**src/rtl/gcd_datapath_if.sv**
```systemverilog
// gcd_datapath_if -- operand/control and result bundle for gcd_datapath.
//   master (controller side): drives data_in, enA, enB, enA_c, enB_c, com_en;
//                             observes eqz, gcd_out, gcd_valid, iter_cnt.
//   slave  (datapath side)  : the reverse.
interface gcd_datapath_if #(
    parameter int WIDTH = 16
);
    logic [WIDTH-1:0] data_in;
    logic             enA;
    logic             enB;
    logic             enA_c;
    logic             enB_c;
    logic             com_en;
    logic             eqz;
    logic [WIDTH-1:0] gcd_out;
    logic             gcd_valid;
    logic [WIDTH-1:0] iter_cnt;

    modport master (
        output data_in, enA, enB, enA_c, enB_c, com_en,
        input  eqz, gcd_out, gcd_valid, iter_cnt
    );

    modport slave (
        input  data_in, enA, enB, enA_c, enB_c, com_en,
        output eqz, gcd_out, gcd_valid, iter_cnt
    );
endinterface

```
**src/rtl/gcd_datapath.sv**
```systemverilog
// gcd_datapath -- subtractive GCD datapath driven by an external controller.
//   clk : single clock, rising edge
//   rst : synchronous active-high reset, clears every register
//   bus : gcd_datapath_if.slave
//         data_in        operand bus, loaded into A/B by enA/enB
//         enA/enB        load A/B (override any conditional update)
//         enA_c/enB_c    permit conditional update of A/B during iterate
//         com_en         iterate/compare enable
//         eqz            A==B, combinational from the registers
//         gcd_out        captured result
//         gcd_valid      gcd_out belongs to the current operand pair
//         iter_cnt       saturating count of updates since the last load
module gcd_datapath #(
    parameter int WIDTH = 16
) (
    input  logic          clk,
    input  logic          rst,
    gcd_datapath_if.slave bus
);
    logic [WIDTH-1:0] a_reg, b_reg;
    logic [WIDTH-1:0] gcd_reg, cnt_reg;
    logic             valid_reg;

    logic             load, iterate, capture;
    logic             a_step, b_step;
    logic [WIDTH-1:0] a_val, b_val;

    assign bus.eqz       = (a_reg == b_reg);
    assign bus.gcd_out   = gcd_reg;
    assign bus.gcd_valid = valid_reg;
    assign bus.iter_cnt  = cnt_reg;

    assign load    = bus.enA | bus.enB;
    assign iterate = bus.com_en & ~load;
    assign capture = iterate & bus.eqz;

    // A zero operand is replaced by the other one instead of subtracting
    // zero forever; the two step conditions are mutually exclusive.
    always_comb begin
        a_step = 1'b0;
        b_step = 1'b0;
        a_val  = a_reg;
        b_val  = b_reg;
        if (iterate && bus.enA_c && b_reg != '0) begin
            if (a_reg == '0) begin
                a_step = 1'b1;
                a_val  = b_reg;
            end else if (a_reg > b_reg) begin
                a_step = 1'b1;
                a_val  = a_reg - b_reg;
            end
        end
        if (iterate && bus.enB_c && a_reg != '0) begin
            if (b_reg == '0) begin
                b_step = 1'b1;
                b_val  = a_reg;
            end else if (b_reg > a_reg) begin
                b_step = 1'b1;
                b_val  = b_reg - a_reg;
            end
        end
    end

    always_ff @(posedge clk) begin
        if (rst) begin
            a_reg     <= '0;
            b_reg     <= '0;
            gcd_reg   <= '0;
            valid_reg <= 1'b0;
            cnt_reg   <= '0;
        end else begin
            if (bus.enA)
                a_reg <= bus.data_in;
            else if (a_step)
                a_reg <= a_val;

            if (bus.enB)
                b_reg <= bus.data_in;
            else if (b_step)
                b_reg <= b_val;

            if (load) begin
                cnt_reg   <= '0;
                valid_reg <= 1'b0;
            end else begin
                if ((a_step || b_step) && cnt_reg != '1)
                    cnt_reg <= cnt_reg + 1'b1;
                if (capture) begin
                    gcd_reg   <= a_reg;
                    valid_reg <= 1'b1;
                end
            end
        end
    end
endmodule

```
**src/flat_wrapper.sv**
```systemverilog
// flat-port wrapper written by rule: the top's interface ports become plain ports
module gcd_datapath_flat 
#(
    parameter int WIDTH = 16
)
  (clk, rst, bus_data_in, bus_enA, bus_enB, bus_enA_c, bus_enB_c, bus_com_en, bus_eqz, bus_gcd_out, bus_gcd_valid, bus_iter_cnt);
  gcd_datapath_if #(.WIDTH(WIDTH)) bus_i ();
  input  logic clk;
  input  logic rst;
  input wire logic [$bits(bus_i.data_in)-1:0] bus_data_in;
  input wire logic [$bits(bus_i.enA)-1:0] bus_enA;
  input wire logic [$bits(bus_i.enB)-1:0] bus_enB;
  input wire logic [$bits(bus_i.enA_c)-1:0] bus_enA_c;
  input wire logic [$bits(bus_i.enB_c)-1:0] bus_enB_c;
  input wire logic [$bits(bus_i.com_en)-1:0] bus_com_en;
  output wire logic [$bits(bus_i.eqz)-1:0] bus_eqz;
  output wire logic [$bits(bus_i.gcd_out)-1:0] bus_gcd_out;
  output wire logic [$bits(bus_i.gcd_valid)-1:0] bus_gcd_valid;
  output wire logic [$bits(bus_i.iter_cnt)-1:0] bus_iter_cnt;
  assign bus_i.data_in = bus_data_in;
  assign bus_i.enA = bus_enA;
  assign bus_i.enB = bus_enB;
  assign bus_i.enA_c = bus_enA_c;
  assign bus_i.enB_c = bus_enB_c;
  assign bus_i.com_en = bus_com_en;
  assign bus_eqz = bus_i.eqz;
  assign bus_gcd_out = bus_i.gcd_out;
  assign bus_gcd_valid = bus_i.gcd_valid;
  assign bus_iter_cnt = bus_i.iter_cnt;
  gcd_datapath #(.WIDTH(WIDTH)) u_core (.clk(clk), .rst(rst), .bus(bus_i));
endmodule
```
**config.mk**
```make
export PLATFORM = ihp-sg13g2
export DESIGN_NAME = gcd_datapath_flat
export DESIGN_NICKNAME = d
export VERILOG_FILES = /design/src/rtl/gcd_datapath_if.sv /design/src/rtl/gcd_datapath.sv /design/src/flat_wrapper.sv
export SDC_FILE = /design/constraint.sdc
export NUM_CORES = 1
export LEC_CHECK = 0
export BUFFER_PORTS_ARGS = -buffer_cell sg13g2_buf_2
export CELL_PAD_IN_SITES_DETAIL_PLACEMENT = 1
export CELL_PAD_IN_SITES_GLOBAL_PLACEMENT = 2
export CORE_MARGIN = 17
export CORE_UTILIZATION = 38
export DETAILED_ROUTE_END_ITERATION = 8
export PLACE_DENSITY = 0.87
export SLEW_MARGIN = 20
export SYNTH_ARGS = -nofsm -noshare
export SYNTH_HDL_FRONTEND = slang
export SYNTH_SLANG_ARGS = --single-unit
```
**constraint.sdc**
```tcl
create_clock -name clk -period 2.73 [get_ports clk]
set_clock_uncertainty 0.2 [all_clocks]
set_input_delay 0.1365 -clock clk [delete_from_list [all_inputs] [get_ports clk]]
set_output_delay 0.1365 -clock clk [all_outputs]
set_load 0.02 [all_outputs]
```
# ---- After elaboration in Yosys (flattened, before gate mapping)
# Index checks and enable logic that the tools add are counted.
dict set report word_totals {
  regBits 65
  word_cells 52
}
dict set report op_classes {
  add_sub_neg 3
  n_lt_le_gt_ge 2
  n_eq_ne 2
  mux 16
  bitwise_logic 4
  n_reduce_logical 20
}
# op n
set op_table {}
lappend op_table {{two-way mux 16 bit} 10}
lappend op_table {{> comparator 16 bit} 2}
lappend op_table {{logical NOT 16 bit} 2}
lappend op_table {{nonzero test 16 bit} 2}
lappend op_table {{subtractor 16 bit} 2}
lappend op_table {{adder 16 x 1 -> 16 bit (second input constant)} 1}
lappend op_table {{equality test 16 bit} 1}
lappend op_table {{!= test 16 bit (second input constant)} 1}
lappend op_table {{nonzero test 2 bit} 4}
lappend op_table {{two-way mux 1 bit} 6}
lappend op_table {{AND reduction 3 bit} 2}
lappend op_table {{nonzero test 3 bit} 2}
lappend op_table {{logical AND 1 bit} 5}
lappend op_table {{bitwise AND 1 bit} 2}
lappend op_table {{AND reduction 2 bit} 1}
lappend op_table {{OR reduction 2 bit} 1}
lappend op_table {{logical OR 1 bit} 1}
lappend op_table {{inverter 1 bit} 1}
lappend op_table {{OR 1 bit} 1}

# ---- Depth between registers and ports, before layout
# Gate-level depths: netlist (run 1).
dict set report logic_depth {
  word_depth 8
  ltp_mapped 17
  ltp_nobuf 11
}

# ---- Worst setup path before layout (run 1)
# No wires, ideal clock.
dict set report synth_path {
  path_type {register to register}
  startpoint {register u_core.a_reg[1]}
  endpoint {register u_core.cnt_reg[11] (netlist: u_core.bus.iter_cnt[11])}
  setup_time_ns 0.127
  arrival_time_ns 1.982
  required_time_ns 2.403
  slack_ns 0.421
  path_stages_with_launch 18
  path_cell_list {dfrbpq_1 > buf_8 > nand2b_2 > a221oi_1 > nor3_1 > o21ai_1 > o21ai_1 > buf_4 > a21o_1 > buf_4 > a221oi_1 > o21ai_1 > buf_4 > a21o_1 > buf_4 > buf_8 > or3_1 > a21oi_2}
}
dict set report synth_between {
  elab_chain_len 6
  word_cells_on_any_way 13
}
# item line
set synth_lines {}
lappend synth_lines {{start, declared} gcd_datapath.sv:20} ;# logic [WIDTH-1:0] a_reg, b_reg;
lappend synth_lines {{start signal, assigned} gcd_datapath.sv:73} ;# a_reg <= bus.data_in;
lappend synth_lines {{start signal, assigned} gcd_datapath.sv:75} ;# a_reg <= a_val;
lappend synth_lines {{> comparator 16 bit (on tied branches)} {gcd_datapath.sv:48, gcd_datapath.sv:57}}
lappend synth_lines {{two-way mux 1 bit (on tied branches)} {gcd_datapath.sv:48, gcd_datapath.sv:57}}
lappend synth_lines {{two-way mux 1 bit (on tied branches)} {gcd_datapath.sv:45, gcd_datapath.sv:54}}
lappend synth_lines {{two-way mux 1 bit (on tied branches)} {gcd_datapath.sv:44, gcd_datapath.sv:53}}
lappend synth_lines {{logical OR 1 bit (*)} gcd_datapath.sv:86} ;# if ((a_step || b_step) && cnt_reg != '1)
lappend synth_lines {{logical AND 1 bit (*)} gcd_datapath.sv:86}
lappend synth_lines {{end signal, assigned} gcd_datapath.sv:87} ;# cnt_reg <= cnt_reg + 1'b1;
lappend synth_lines {{end, declared} gcd_datapath.sv:21} ;# logic [WIDTH-1:0] gcd_reg, cnt_reg;
# Mark *: on every way between the ends. The rest lies on a longest branch, timed or not.
# A chain may end at the register's enable or synchronous reset.

# ---- Worst setup path after layout (run 1)
dict set report layout_path {
  startpoint {register u_core.a_reg[0]}
  endpoint {register u_core.cnt_reg[5] (netlist: u_core.bus.iter_cnt[5])}
}
# Same word-level chain as after synthesis.

==> impl_metrics.tcl, run 1 <==
set metrics [dict create \
    final_core_util_pct 47.34 \
    clk-insertion-delay-late_ns 0.30 \
    area_growth_pct 22.28 \
    totalWireLength_mm 24.42 \
    yosysMostFrequentCell "a21oi_1" \
    cts_max_level 4 \
    ys.flop_type "dfrbpq_1" \
    cp_slowest_stage_delay_ns 0.24 \
    vias 5294 \
    cap_viol_max_count 0 \
    gp_congestion 0.4981 \
    num_io_pins 57 \
    cts_num_sinks 65 \
    num_rows 41 \
    rr_worst_depth 13 \
    yosysWarningCount 1 \
    grt_pass1_wl_mm 38.34 \
    gr-total-overflow 0 \
    drc_errors 0 \
    coreArea_mm2 0.02425 \
    clkTransAtPathRegs_ns 0.03 \
    drv_fanout 1 \
    fp.dieH_um 191.2 \
    ir_drop_v 0.007975 \
    antenna_found_initial 0 \
    final.min_clock_period_ns 2.475 \
    cts-buffers-inserted 17 \
    hold_viol_final 0 \
    post_synth_inst_count 710 \
    clock_path_buffers 2 \
    outcome "finished with violations" \
    drtAntennaViolNets 0 \
    r2r_start "u_core.a_reg[0]" \
    synth_area_leaders "dfrbpq_1 (34%), a21oi_1 (8.7%), nand2_1 (6.3%)" \
    via_per_inst 6.002 \
    crit_top_cell "o21ai_1" \
    holdPathStages 4 \
    violations "max-fanout violations" \
    drive_gt1_share_pct 10.20 \
    slew_viol_final 0 \
    yosys.area.top_type "dfrbpq_1" \
    nets 892 \
    cp_max_fo 8 \
    crit_start "u_core.a_reg[0]" \
    grt_start_max_net_pins 17 \
    worst_slew_pin_slew_ns 0.4954 \
    synth_common_cells "a21oi_1 (90), nand2_1 (82), dfrbpq_1 (65), nor2_1 (61), o21ai_1 (58)" \
    cts_tree "done" \
    fmax_mhz 404.0 \
    grt_pass1_vias 5594 \
    min_from "bus_com_en" \
    diodes 0 \
    cts-root-buf "buf_8" \
    end_kind "flip-flop" \
    start_util_pct 38.71 \
    slew_headroom_pct 80.24 \
    critPathKind "flip-flop to flip-flop" \
    portBuffers 56 \
    crit_chain "nor2b_2 > a221oi_1 > o21ai_1 > o21ai_1 > o21ai_1 > buf_2 > a21o_1 > a221oi_1 > o21ai_1 > a21o_2 > buf_2 > o21ai_1 > a21oi_1" \
    drt_first_pass_iters 4 \
    grt_usage_pct 9.152 \
    dieArea_mm2 0.03655 \
    period_share_pct 90.66 \
    critPathSlowestCell "dfrbpq_1" \
    synth_cell_type_count 33 \
    cp-start-kind "flip-flop" \
    rsz0062_at_grt "no" \
    die_w_um 191.2 \
    num_tap_cells 0 \
    synth_seq_area_share_pct 33.92 \
    min_path_type "input port to flip-flop" \
    post_drt_wl_per_cell_um 27.69 \
    drtIter0Drc 304 \
    p_per_area_mw_per_mm2 278.5 \
    cp.required_ns 2.69 \
    dp_hpwl_mm 19.06 \
    p_leak_nw 771.2 \
    hold-worst-slack_ns 0.03154 \
    syn_area_mm2 0.009388 \
    critPathArrivalTime_ns 2.44 \
    setup_viol 0 \
    synth-seq-cells 65 \
    syn_area_per_cell_um2 13.22 \
    synth_top_area_share_pct 33.92 \
]
## per-stage QoR
stage / std cells / total power [W] / TNS [ns] / instance area [um^2] / setup WS (ns)
detailed placement: 821 / 0.001892 / -0.08777 / 10200 / -0.02135
global placement: 821 / 0.001874 / 0 / 10200 / 0.1773
global route: 882 / 0.003326 / 0 / 11480 / 0.04901
finish: 882 / 0.003198 / 0 / 11480 / 0.2550
CTS: 880 / 0.003211 / 0 / 11460 / 0.1453
floorplan: 774 / 0.001775 / 0 / 9852 / 0.4210
## cells by family after synthesis
logic type	share of synthesized area, %
xor+xnor	6.649
simple gates	26.44
mux	3.093
compound gates	21.66
flops	33.92
buf+inv	8.157
other cells	0.07732
## timing repair
action,in CTS,in global routing
endpoints found under the hold margin,32,0
endpoints found under the setup margin,7,17
hold buffers,25,0
resized for setup,0,3
pin swaps,1,2
setup buffers,2,2
## worst max-delay path: cells and delay by family, from the launching register on
family	cells	cell delay, ns
flops	1	0.24
buf+inv	2	0.26
compound gates	10	1.43
simple gates	1	0.20
## worst paths after layout
kind / endpoint / slack [ns]
max: u_core.bus.iter_cnt[5] / 0.25
max reg2reg: u_core.bus.iter_cnt[5] / 0.25
min reg2reg: u_core.bus.gcd_valid / 0.10
min: u_core.bus.gcd_out[11] / 0.03
## layer usage
layer   GRT usage, %  part of all wire, %  wire [um]  vias up
Metal1             -                    -          -     2767
Metal2         23.04                   53      12920     2407
Metal3         14.36                   43      10550      118
Metal4        0.1584                  3.7        896        2
Metal5             0                 0.20         50        -
## final cells by class
class,instances,area (um^2)
Multi-Input combinational cell,550,5434
Clock inverter,15,81.65
Timing Repair Buffer,149,1444
Fill cell,1760,12770
Clock buffer,17,749.3
Inverter,21,114.3
Tie cell,65,471.7
Sequential cell,65,3184
## cells in the final DEF, fill, tap and decap left out, types with 2 or more instances in the layout
cell type,n
inv_1,36
nor2b_1,24
nand2_1,82
nand2b_1,35
nand3_1,16
nand4_1,11
xor2_1,12
nor3_1,14
buf_2,66
buf_8,2
a22oi_1,27
nor4_1,10
a21oi_1,90
or3_1,11
buf_16,16
a221oi_1,14
a21o_1,12
xnor2_1,31
a21oi_2,2
o21ai_1,58
and3_1,3
and4_1,5
nor2_1,61
and2_1,6
or2_1,3
mux2_1,16
tiehi,65
dfrbpq_1,65
dlygate4sd3_1,25
buf_1,57
nand3b_1,2
## power by group
group | total (W) | internal, W | switching (W)
registers | 0.00136 | 0.00132 | 0.0000344
logic | 0.000563 | 0.000244 | 0.000318
clock network | 0.00128 | 0.000893 | 0.000383
total | 0.00320 | 0.00246 | 0.000735
Power figures use the tool's default switching activity.
==> run 2: changes to the inputs <==
--- a/config.mk
+++ b/config.mk
@@ -13,4 +13,5 @@
 export DETAILED_ROUTE_END_ITERATION = 8
 export PLACE_DENSITY = 0.87
+export SETUP_SLACK_MARGIN = 0.15
 export SLEW_MARGIN = 20
 export SYNTH_ARGS = -nofsm -noshare
==> constraint.sdc (replaced) <==
create_clock -name clk -period 2.73 [get_ports clk]
set_clock_uncertainty 0.2 [all_clocks]
set_input_delay 0 -clock clk [delete_from_list [all_inputs] [get_ports clk]]
set_output_delay 0 -clock clk [all_outputs]
set_load 0.02 [all_outputs]
==> impl_metrics.tcl, run 2 (synthesized netlist as in run 1, its figures left out) <==
set metrics [dict create \
    die_w_um 191.2 \
    end_kind "flip-flop" \
    grt_use_metal3_pct 14.37 \
    grt_pass1_wl_mm 38.49 \
    cp-start-kind "flip-flop" \
    crit_top_cell "o21ai_1" \
    hold_viol_final 0 \
    coreArea_mm2 0.02425 \
    fp.dieH_um 191.2 \
    grt.busiest_layer "Metal2" \
    final_core_util_pct 48.00 \
    switching_share_pct 23.05 \
    drc_errors 0 \
    vias 5411 \
    violations "max-fanout violations" \
    cts_tree "done" \
    holdPathStages 4 \
    clock_path_buffers 2 \
    total_power_w 0.003209 \
    path_buf_inv 2 \
    totalWireLength_mm 24.70 \
    grt_use_metal2_pct 23.20 \
    min_to "u_core.b_reg[8]" \
    rr_worst_depth 13 \
    num_rows 41 \
    p_leak_nw 760.2 \
    drv_fanout 1 \
    drtAntennaViolNets 0 \
    cts-root-buf "buf_8" \
    min_path_type "input port to flip-flop" \
    num_io_pins 57 \
    cts_max_level 4 \
    gp_congestion 0.4981 \
    crit_chain "nor2b_2 > a221oi_1 > nor3_1 > o21ai_1 > o21ai_1 > buf_2 > a21o_1 > a221oi_1 > o21ai_1 > a21o_2 > buf_2 > or3_1 > a21oi_1" \
    outcome "finished with violations" \
    internal_power_w 0.002468 \
    worstReg2RegEnd "u_core.bus.iter_cnt[1]" \
    critPathArrivalTime_ns 2.37 \
    metal4_usage_pct 0.1584 \
    grt_pass1_vias 5609 \
    critPathKind "flip-flop to flip-flop" \
    setup_viol 0 \
    portBuffers 56 \
    ir_drop_v 0.007985 \
    metal3WireLength_mm 10.66 \
    rrSetupSlack_ns 0.32 \
    seqPwrFrac_pct 42.4 \
    cts_num_sinks 65 \
    antenna_found_initial 0 \
    diodes 0 \
    grt_usage_pct 9.190 \
    fmax_mhz 415.6 \
    combPwrFrac_pct 17.8 \
    drt-metal2-wl_mm 13.07 \
    min_from "bus_data_in[8]" \
    drive_gt1_share_pct 10.37 \
    clkTransAtPathRegs_ns 0.03 \
    p_switching_w 0.0007398 \
    final_cell_mix "a21oi_1 (90), nand2_1 (82), buf_1 (67), buf_2 (65), tiehi (65)" \
    worst_slew_pin_slew_ns 0.3746 \
    cp_slowest_stage_delay_ns 0.23 \
    drtIter0Drc 341 \
    cp_max_fo 8 \
    cts-buffers-inserted 17 \
    clk-insertion-delay-late_ns 0.30 \
    drt_first_pass_iters 4 \
    dp_hpwl_mm 19.06 \
    cap_viol_max_count 0 \
    num_tap_cells 0 \
    start_util_pct 38.71 \
    slew_headroom_pct 85.06 \
    rsz0062_at_grt "no" \
    cp.required_ns 2.70 \
    crit_family "compound AO/OA/AOI/OAI gates" \
    post_drt_wl_per_cell_um 27.53 \
    hold-worst-slack_ns 0.08115 \
    period_share_pct 88.13 \
    fillers 1765 \
    layout_commonest_cell "a21oi_1" \
    fin_setup_tns_ns 0 \
    gr-total-overflow 0 \
    nets 907 \
    area_growth_pct 24.00 \
    slew_viol_final 0 \
    dieArea_mm2 0.03655 \
    p_per_area_mw_per_mm2 275.6 \
    r2r_start "u_core.a_reg[0]" \
    via_per_inst 6.032 \
    metal4_length_um 929 \
    grt_start_max_net_pins 17 \
    power_frac_clock_pct 39.8 \
    critPathSlowestCell "a221oi_1" \
    final.min_clock_period_ns 2.406 \
]
==> run 2: routing by layer <==
layer,share of wire (%),up-vias
Metal1,-,2795
Metal2,53,2484
Metal3,43,130
Metal4,3.8,2
Metal5,0.17,-
==> run 2: power by group through the flow <==
| stage | Sequential [W] | Combinational, W | Clock [W] |
|---|---|---|---|
| final | 0.00136 | 0.000572 | 0.00128 |
| after CTS | 0.00136 | 0.000557 | 0.00130 |
| after global placement | 0.00137 | 0.000506 | 0 |
| after detailed placement | 0.00137 | 0.000522 | 0 |
| after floorplan | 0.00134 | 0.000434 | 0 |
| after global routing | 0.00136 | 0.000632 | 0.00134 |
==> run 2: area by class of cell <==
class / count / area [um^2] / area share (%)
multi-input combinational: 550 / 5434 / 46.68
sequential: 65 / 3186 / 27.37
timing repair buffer: 164 / 1602 / 13.76
clock buffer: 17 / 749.3 / 6.437
tie: 65 / 471.7 / 4.052
inverter: 21 / 116.1 / 0.9975
clock inverter: 15 / 81.65 / 0.7014
==> run 2: timing repair <==
item	CTS	global route
hold endpoints to repair	46	0
gates resized for setup	1	5
endpoints found under the setup margin	36	45
pin swaps	1	6
hold buffers	29	0
setup buffers	2	13
==> run 2: stage by stage <==
stage | instances | area (um^2) | setup WS, ns
after floorplan | 774 | 9852 | 0.4210
after global placement | 821 | 10200 | 0.1773
after detailed placement | 821 | 10200 | -0.02135
after CTS | 884 | 11530 | 0.1610
after global routing | 897 | 11640 | 0.1565
final | 897 | 11640 | 0.3241
==> run 2: worst max-delay path by stage <==
stage                                from  slack [ns]  cells past startpoint                 endpoint
after floorplan           u_core.a_reg[1]        0.42                     17  u_core.bus.iter_cnt[11]
after global placement    u_core.a_reg[0]        0.18                     12   u_core.bus.iter_cnt[2]
after detailed placement  u_core.a_reg[0]       -0.02                     12   u_core.bus.iter_cnt[1]
after CTS                 u_core.a_reg[0]        0.16                     13          u_core.b_reg[8]
after global routing      u_core.b_reg[0]        0.16                     11         u_core.a_reg[14]
final                     u_core.a_reg[0]        0.32                     13   u_core.bus.iter_cnt[1]
==> run 2: worst reg2reg max path, stage delays in order (launching register included) <==
cell and delay [ns]:
dfrbpq_2 0.21, nor2b_2 0.11, a221oi_1 0.23, nor3_1 0.08, o21ai_1 0.16, o21ai_1 0.09, buf_2 0.10, a21o_1 0.17
a221oi_1 0.21, o21ai_1 0.18, a21o_2 0.20, buf_2 0.13, or3_1 0.14, a21oi_1 0.07
==> run 3: changes to the inputs <==
--- a/config.mk
+++ b/config.mk
@@ -12,5 +12,5 @@
 export CORE_UTILIZATION = 38
 export DETAILED_ROUTE_END_ITERATION = 8
-export PLACE_DENSITY = 0.87
+export PLACE_DENSITY_LB_ADDON = 0.1
 export SETUP_SLACK_MARGIN = 0.15
 export SLEW_MARGIN = 20
==> constraint.sdc (replaced) <==
create_clock -name clk -period 2.73 [get_ports clk]
set_clock_uncertainty 0.2 [all_clocks]
set_input_delay 0.1365 -clock clk [delete_from_list [all_inputs] [get_ports clk]]
set_output_delay 0.1365 -clock clk [all_outputs]
set_load 0.02 [all_outputs]
==> impl_metrics.tcl, run 3 (synthesized netlist as in run 1, its figures left out) <==
set metrics [dict create \
    end_kind "flip-flop" \
    fmax_mhz 411.7 \
    cts_num_sinks 65 \
    grt_usage_pct 9.511 \
    drive_gt1_share_pct 10.82 \
    nets 897 \
    critPathSlowestCell "a21oi_1" \
    area_growth_pct 23.29 \
    drv_fanout 1 \
    slew_viol_final 0 \
    outcome "finished with violations" \
    num_rows 41 \
    vias 5386 \
    dp_hpwl_mm 19.94 \
    start_util_pct 38.71 \
    grt_pass1_wl_mm 39.28 \
    diodes 0 \
    highest_layer "Metal4" \
    gr-total-overflow 0 \
    critPathKind "flip-flop to flip-flop" \
    hold_viol_final 0 \
    path_buf_inv 2 \
    final_area_mm2 0.01157 \
    drtIter0Drc 273 \
    combPwrFrac_pct 17.8 \
    setup_viol 0 \
    clkTransAtPathRegs_ns 0.03 \
    dieArea_mm2 0.03655 \
    grt_pass1_vias 5660 \
    cp_max_fo 6 \
    power_frac_clock_pct 39.9 \
    cts-root-buf "buf_8" \
    p_switching_w 0.0007551 \
    cp_slowest_stage_delay_ns 0.28 \
    slew_headroom_pct 87.52 \
    drt-metal2-wl_mm 13.87 \
    clk-insertion-delay-late_ns 0.30 \
    cap_viol_max_count 0 \
    rsz0062_at_grt "yes" \
    gp_congestion 0.4901 \
    coreArea_mm2 0.02425 \
    crit_chain "buf_1 > nor2b_1 > o21ai_1 > o21ai_1 > o21ai_1 > a21o_1 > a221oi_1 > nor2_1 > a21oi_1 > buf_1 > nand2_1 > a21oi_1" \
    metal3WireLength_mm 11.12 \
    clock_path_buffers 2 \
    cp.required_ns 2.69 \
    final_cell_mix "a21oi_1 (90), nand2_1 (82), buf_2 (66), tiehi (65), dfrbpq_1 (64)" \
    grt_start_max_net_pins 17 \
    p_leak_nw 768.3 \
    critPathArrivalTime_ns 2.39 \
    ir_drop_v 0.005950 \
    p_per_area_mw_per_mm2 278.4 \
    final.min_clock_period_ns 2.429 \
    metal4_length_um 724 \
    num_io_pins 57 \
    drt_first_pass_iters 4 \
    fillers 1783 \
    portBuffers 56 \
    place_area_mm2 0.01020 \
    post_drt_wl_per_cell_um 28.99 \
    die_w_um 191.2 \
    num_tap_cells 0 \
    drc_errors 0 \
    seqPwrFrac_pct 42.3 \
    cts-buffers-inserted 17 \
    period_share_pct 88.97 \
    min_path_type "flip-flop to flip-flop" \
    internal_power_w 0.002466 \
    holdPathStages 2 \
    worst_slew_pin_slew_ns 0.3128 \
    cts_tree "done" \
    via_per_inst 6.072 \
    final_core_util_pct 47.73 \
    totalWireLength_mm 25.71 \
    fp.dieH_um 191.2 \
    cts_max_level 4 \
    antenna_found_initial 0 \
    fin_setup_tns_ns 0 \
    switching_share_pct 23.44 \
    layout_commonest_cell "a21oi_1" \
    violations "max-fanout violations" \
    path_depth 12 \
    drtAntennaViolNets 0 \
    crit_top_cell "o21ai_1" \
    crit_family "compound AO/OA/AOI/OAI gates" \
    cp-start-kind "flip-flop" \
    rr_worst_depth 12 \
]
-- run 3: cell type report --
cell class,instances,area [um^2],share of cell area [%]
clock inverters,15,81.65,0.7054
tie cells,65,471.7,4.076
repair buffers,154,1506,13.01
clock buffers,17,749.3,6.474
inverters,21,114.3,0.9876
flip-flops and latches,65,3186,27.53
multi-input cells,550,5465,47.22
-- run 3: timing repair --
item,CTS,global route
hold endpoints to repair,32,0
gates resized for setup,0,13
endpoints found under the setup margin,0,37
hold buffers,27,0
setup buffers,0,7
-- run 3: path summary, 6_finish.rpt --
| check | startpoint | endpoint | slack (ns) |
|---|---|---|---|
| max | u_core.b_reg[2] | u_core.b_reg[13] | 0.30 |
| min reg2reg | u_core.bus.gcd_out[10] | u_core.bus.gcd_out[10] | 0.11 |
| max reg2reg | u_core.b_reg[2] | u_core.b_reg[13] | 0.30 |
| min | u_core.bus.gcd_out[10] | u_core.bus.gcd_out[10] | 0.11 |
-- run 3: power groups by stage --
stage	Clock (W)	Sequential (W)	Combinational, W
floorplan	0	0.00134	0.000434
global placement	0	0.00137	0.000515
detailed placement	0	0.00137	0.000529
CTS	0.00131	0.00136	0.000557
global route	0.00135	0.00137	0.000628
finish	0.00129	0.00136	0.000574
-- run 3: stage by stage --
stage	total power (W)	setup WS, ns	hold slack, ns	instances
after floorplan	0.001775	0.4210	0.04642	774
after global placement	0.001886	0.2272	0.09989	821
after detailed placement	0.001900	0.1731	0.1019	821
after CTS	0.003229	0.1601	0.1109	880
after global routing	0.003347	0.1158	0.1280	887
final	0.003222	0.3013	0.1053	887
-- run 3: layer usage --
| metal | up-vias | GRT usage, % |
|---|---|---|
| Metal1 | 2778 | - |
| Metal3 | 81 | 14.95 |
| Metal5 | - | 0 |
| Metal4 | 0 | 0.1950 |
| Metal2 | 2527 | 23.87 |
-- run 3: worst reg2reg max path, delay by kind of cell, from the launching register on --
kind            cells  stage delay, ns
compound gates      7            1.10
buf+inv             2            0.37
flops               1            0.24
simple gates        3            0.38
